### config.mk
export PLATFORM = ihp-sg13g2
export DESIGN_NAME = register_file
export DESIGN_NICKNAME = d
export VERILOG_FILES = /design/src/rtl/register_file.sv
export SDC_FILE = /design/constraint.sdc
export NUM_CORES = 2
export LEC_CHECK = 0
export BUFFER_PORTS_ARGS = -buffer_cell sg13g2_buf_4
export CAP_MARGIN = 20
export CORE_AREA = 25 25 553 556
export DETAILED_ROUTE_END_ITERATION = 7
export DIE_AREA = 0 0 578 581
export HOLD_SLACK_MARGIN = 0.02
export SYNTH_ARGS = -nofsm -noshare
export SYNTH_HDL_FRONTEND = slang
export SYNTH_SLANG_ARGS = --single-unit
### constraint.sdc
create_clock -name clk -period 1.8 [get_ports clk]
set_input_delay 0.18 -clock clk [delete_from_list [all_inputs] [get_ports clk]]
set_output_delay 0.18 -clock clk [all_outputs]
set_load 0.005 [all_outputs]
### src/rtl/register_file.sv
// rtl/register_file.sv - 32-entry register file with writeback bypass and pending-write scoreboard
//
// Ports:
//   clk         - clock, all state updates on the rising edge
//   reset       - asynchronous active-low reset
//   rs1_i/rs2_i - read indices; rs1_used_i/rs2_used_i flag that decode consumes them
//   rs1data_o/rs2data_o - combinational read data, bypassed from writeback
//   issue_i/issue_we_i/issue_rd_i - instruction issuing from decode and its destination
//   regwren_i/rd_i/datawb_i       - writeback port
//   stall_o     - decode must hold; suppresses issue in the same cycle

module register_file #(
    parameter int                DWIDTH  = 32,
    parameter logic [DWIDTH-1:0] SP_INIT = 32'h0100_0000
) (
    input  logic              clk,
    input  logic              reset,
    input  logic [4:0]        rs1_i,
    input  logic [4:0]        rs2_i,
    input  logic              rs1_used_i,
    input  logic              rs2_used_i,
    output logic [DWIDTH-1:0] rs1data_o,
    output logic [DWIDTH-1:0] rs2data_o,
    input  logic              issue_i,
    input  logic              issue_we_i,
    input  logic [4:0]        issue_rd_i,
    input  logic              regwren_i,
    input  logic [4:0]        rd_i,
    input  logic [DWIDTH-1:0] datawb_i,
    output logic              stall_o
);

    logic [DWIDTH-1:0] regs [32];
    logic [1:0]        cnt  [32];

    logic [31:0] wr_vec;   // register written this cycle
    logic [31:0] dec_vec;  // counter decrements this cycle (never below 0)
    logic [31:0] inc_vec;  // counter increments this cycle
    logic        issue_eff;
    logic        hazard1;
    logic        hazard2;
    logic        overflow;

    always_comb begin
        wr_vec  = '0;
        dec_vec = '0;
        for (int i = 1; i < 32; i++) begin
            wr_vec[i]  = regwren_i && (rd_i == 5'(i));
            dec_vec[i] = wr_vec[i] && (cnt[i] != 2'd0);
        end
    end

    // A read source is still pending if its count stays nonzero after this
    // cycle's writeback is taken into account; the bypass supplies the data.
    always_comb begin
        hazard1  = 1'b0;
        hazard2  = 1'b0;
        overflow = 1'b0;
        if (rs1_used_i && (rs1_i != 5'd0))
            hazard1 = (cnt[rs1_i] - {1'b0, dec_vec[rs1_i]}) != 2'd0;
        if (rs2_used_i && (rs2_i != 5'd0))
            hazard2 = (cnt[rs2_i] - {1'b0, dec_vec[rs2_i]}) != 2'd0;
        // A fourth outstanding write would wrap the 2-bit counter.
        if (issue_i && issue_we_i && (issue_rd_i != 5'd0))
            overflow = (cnt[issue_rd_i] == 2'd3) && !wr_vec[issue_rd_i];
    end

    assign stall_o   = hazard1 || hazard2 || overflow;
    assign issue_eff = issue_i && issue_we_i && (issue_rd_i != 5'd0) && !stall_o;

    always_comb begin
        inc_vec = '0;
        for (int i = 1; i < 32; i++)
            inc_vec[i] = issue_eff && (issue_rd_i == 5'(i));
    end

    always_comb begin
        rs1data_o = '0;
        if (rs1_i != 5'd0)
            rs1data_o = wr_vec[rs1_i] ? datawb_i : regs[rs1_i];
    end

    always_comb begin
        rs2data_o = '0;
        if (rs2_i != 5'd0)
            rs2data_o = wr_vec[rs2_i] ? datawb_i : regs[rs2_i];
    end

    always_ff @(posedge clk or negedge reset) begin
        if (!reset) begin
            for (int i = 0; i < 32; i++)
                regs[i] <= (i == 2) ? SP_INIT : '0;
        end else begin
            for (int i = 1; i < 32; i++)
                if (wr_vec[i])
                    regs[i] <= datawb_i;
        end
    end

    always_ff @(posedge clk or negedge reset) begin
        if (!reset) begin
            for (int i = 0; i < 32; i++)
                cnt[i] <= 2'd0;
        end else begin
            for (int i = 1; i < 32; i++) begin
                if (inc_vec[i] && !dec_vec[i])
                    cnt[i] <= cnt[i] + 2'd1;
                else if (dec_vec[i] && !inc_vec[i])
                    cnt[i] <= cnt[i] - 2'd1;
            end
        end
    end

endmodule

==> flow_metrics.py <==
metrics = {
    "outcome": {
        "status": "complete, but fails checks",
        "failed_checks": "fanout limit, setup timing",
    },
    "synthesis": {
        "syn-num-nets": 4499,
        "post_synth_num_cell_types": 39,
        "synth_compound_area_frac": 0.0258,
        "synth_area_per_cell_um2": 25.0,
        "synth.cell_area_um2": 111000,
        "synth-xor-area-share": 0.00498,
        "ys_ff_latch": 1054,
        "synth_sequential_area_ratio": 0.466,
        "synth-simple-area-share": 0.0545,
        "combinational_family_with_the_most_area_after_synthesis": "multiplexers",
        "synth_cells": 4440,
        "ys.warnings.count": 1,
        "post_synth_mux_area_share": 0.392,
    },
    "layout": {
        "seqCellArea_um2": 51800,
        "filler_cell_count": 14820,
        "areaGrowthSynthToFinish_pct": 18.8,
        "fin_nets": 5603,
        "final_cell_count_no_fill": 5548,
        "ratio_of_cells_with_drive_above_1_in_the_final_layout": 0.178,
        "layout.cells.most_common": "sg13g2_mux2_1",
        "multi_input_comb_area_um2": 53100,
        "layout.cell_area.non_filler_um2": 132000,
        "most-common-layout-cells": "1134 x sg13g2_mux2_1, 967 x sg13g2_dfrbpq_1, 868 x sg13g2_buf_1",
    },
    "placed_design": {
        "buffers_added_on_ports": 123,
        "worst_setup_slack_after_placement_ns": -0.525,
        "hpwl_um": 216000,
        "postPlaceCellArea_um2": 120000,
        "gp_congestion": 0.581,
        "numPlacedInstances": 5262,
    },
    "sta": {
        "layout_min_cycle_time_ns": 2.28,
        "timing_max_transition_violations_final": 0,
        "setup_tns_final_ns": -17.03,
        "setup_viol": 104,
        "max-slew-margin-rel": 0.786,
        "final.setup.worst_slack_ns": -0.481,
        "post-route-period-util": 1.27,
        "hold_viol": 0,
        "grt_setup_unrepaired": "yes",
        "drv_fanout": 1,
        "worst_pin_slew_ns": 0.536,
        "timing.fmax_ghz": 0.438,
        "worst_clock_skew_ns": 0.0349,
    },
    "floorplanning": {
        "die_x_um": 578,
        "fp.dieArea_um2": 336000,
        "die_height_um": 581,
        "ioPinCount": 124,
        "rows": 140,
        "initial_utilization": 0.397,
        "tap_cells": 0,
        "core-area_um2": 279000,
    },
    "power": {
        "irDropWorstVdd_mv": 10.0,
        "power.internal_mw": 59.7,
        "power.combinational.fraction": 0.157,
        "totalPowerFinal_mw": 74.1,
        "power_leakage_nw": 10400,
        "share_seq_of_total_power": 0.538,
        "power.density_nw_per_um2": 563,
        "power.share.clock": 0.305,
        "net_load_switching_power_mw": 14.4,
        "sw_frac_of_total": 0.194,
    },
    "critical_path": {
        "timing.critical_path.fanout_max": 5,
        "worstRegToRegCells": 12,
        "critPathArrivalTime_ns": 2.10,
        "slowest_stage": "sg13g2_nor4_1",
        "worst-r2r-setup-slack_ns": -0.27,
        "worstSetupPathType": "flop to output pin",
        "required_time_reported_for_the_critical_path_endpoint_ns": 1.62,
        "worst_setup_path_startpoint": "cnt[59]",
        "worstPathCellList": "nor2_1 -> nor4_1 -> a21oi_1 -> a21oi_1 -> a221oi_1 -> or4_1 -> a221oi_1 -> buf_4 -> o21ai_1 -> buf_4",
        "cpLargestDelayFamily": "simple AND/OR/NAND/NOR gates",
        "worstPathBufferInverterCount": 2,
        "critical_path.startpoint_type": "flop",
        "max_stage_delay_ns": 0.27,
        "worstReg2RegStart": "cnt[59]",
        "timing.critical_path.to_type": "output pin",
        "r2r-end": "cnt[17]",
    },
    "grt": {
        "grt_overflow": 0,
        "vias_in_the_first_global_route": 45590,
        "grt_util_all_layers": 0.107,
        "grt_start_max_net_pins": 17,
        "grt_antenna_before_repair": 4,
        "global_route_wire_length_before_repair_um": 405000,
    },
    "clock_tree": {
        "tritoncts": "built",
        "h-tree-depth": 5,
        "tritoncts_num_sinks": 1054,
        "cts_inserted_buffers": 181,
        "clock_tree.buffer_depth": 4,
        "clk_pin_slew_worst_paths_ns": 0.02,
        "cts.root.buffer_cell": "sg13g2_buf_16",
        "worst_skew_pair.late_latency_ns": 0.44,
    },
    "routing": {
        "route.detailed.drc": 0,
        "detail_route.iter0.violations": 2664,
        "dr_total_vias": 43024,
        "firstDrtPassIters": 5,
        "drt.antenna.violating_nets": 0,
        "wl_per_cell_um": 51.6,
        "total_wire_length_after_detailed_routing_um": 286000,
        "via_per_inst": 7.75,
    },
    "hold_path": {
        "worstHoldEndpoint": "regs[848]",
        "hold-path-cell-count": 3,
        "hold_start": "datawb_i[16]",
        "min_path_type": "input pin to flop",
    },
    "flow_run": {
        "cap_viol_max_count": 0,
    },
}
-- worst register-to-register path, stage by stage, from the launching register on --
cell and delay, ns:
sg13g2_dfrbpq_1 0.24, sg13g2_nor2_1 0.14, sg13g2_nor4_1 0.27, sg13g2_a21oi_1 0.15
sg13g2_a21oi_1 0.10, sg13g2_a221oi_1 0.13, sg13g2_or4_1 0.22, sg13g2_a221oi_1 0.14
sg13g2_buf_4 0.14, sg13g2_buf_1 0.15, sg13g2_buf_1 0.12, sg13g2_nand4_1 0.12
sg13g2_nand4_1 0.07
-- area by class of cell --
cell class	instances	area share
Multi-Input combinational cell	2698	0.404
Sequential cell	1054	0.393
Timing Repair Buffer	1532	0.136
Clock buffer	185	0.0637
Inverter	77	0.00324
Clock inverter	1	0.0000551
Antenna cell	1	0.0000414
-- worst max path at each step --
stage | slack (ns) | to | cells after the start
after floorplan | -0.02 | rs2data_o[27] | 10
after global placement | -0.53 | regs[572] | 9
after detailed placement | -0.53 | regs[572] | 9
after CTS | -0.43 | stall_o | 11
after global routing | -0.66 | stall_o | 12
final | -0.48 | stall_o | 10
-- registers in the layout, summed over array words and instances, names as in the netlist --
name,cells
cnt,62
regs,992
-- layer usage --
metal | track usage | routed length (um) | vias to the layer above
Metal1 | - | - | 20565
Metal2 | 0.232 | 133000 | 21065
Metal3 | 0.194 | 142000 | 1319
Metal4 | 0.00538 | 10700 | 75
Metal5 | 0.000399 | 896 | -
-- what timing repair did --
item	4_1_cts	5_1_grt
hold buffers	29	4
hold endpoints to repair	131	5
pin swaps	158	67
setup buffers	101	27
resized for setup	339	60
endpoints found under the setup margin	129	128
-- synthesized netlist by cell type --
cell type	number	area (um^2)
sg13g2_a21o_1	18	229
sg13g2_a21oi_1	54	490
sg13g2_a221oi_1	20	290
sg13g2_a22oi_1	97	1050
sg13g2_and2_1	64	581
sg13g2_and3_1	7	88.9
sg13g2_and4_1	1	14.5
sg13g2_buf_1	445	3230
sg13g2_buf_16	13	590
sg13g2_buf_2	84	762
sg13g2_buf_4	33	479
sg13g2_buf_8	36	849
sg13g2_dfrbpq_1	1054	51600
sg13g2_inv_1	75	408
sg13g2_inv_2	1	7.26
sg13g2_inv_4	1	10.9
sg13g2_mux2_1	1145	20800
sg13g2_mux4_1	594	22600
sg13g2_nand2_1	82	595
sg13g2_nand2_2	2	21.8
sg13g2_nand2b_1	35	318
sg13g2_nand3_1	97	880
sg13g2_nand3b_1	24	305
sg13g2_nand4_1	100	1090
sg13g2_nor2_1	60	435
sg13g2_nor2_2	4	43.5
sg13g2_nor2b_1	56	508
sg13g2_nor2b_2	4	50.8
sg13g2_nor3_1	47	426
sg13g2_nor4_1	15	163
sg13g2_nor4_2	3	65.3
sg13g2_o21ai_1	88	798
sg13g2_or2_1	29	263
sg13g2_or2_2	1	10.9
sg13g2_or3_1	5	63.5
sg13g2_or3_2	2	29.0
sg13g2_or4_1	6	87.1
sg13g2_xnor2_1	32	464
sg13g2_xor2_1	6	87.1
-- cell families (layout without fill, tap and decap cells) --
family                    after synthesis  in the layout
muxes                                1739           1739
DFF                                  1054           1054
buffers and inverters                 688           1795
and+or+nand+nor                       644            644
AOI/OAI and AO/OA                     277            277
xor gates and xnor gates               38             38
other                                   0              1
-- metrics by stage --
stage                      util  hold slack (ns)
after floorplan               -            0.272
after global placement    0.429            0.286
after detailed placement  0.429            0.308
after CTS                 0.469           0.0469
after global routing      0.472           0.0466
final                     0.472            0.166
-- power groups by stage --
| stage | registers [mW] | logic (mW) | clock network [mW] |
|---|---|---|---|
| detailed placement | 40.0 | 11.1 | 0 |
| global route | 40.2 | 12.3 | 23.4 |
| global placement | 39.9 | 11.0 | 0 |
| finish | 39.9 | 11.6 | 22.6 |
| floorplan | 39.1 | 7.75 | 0 |
| CTS | 39.8 | 11.5 | 22.5 |
(Power assumes the default switching activity.)
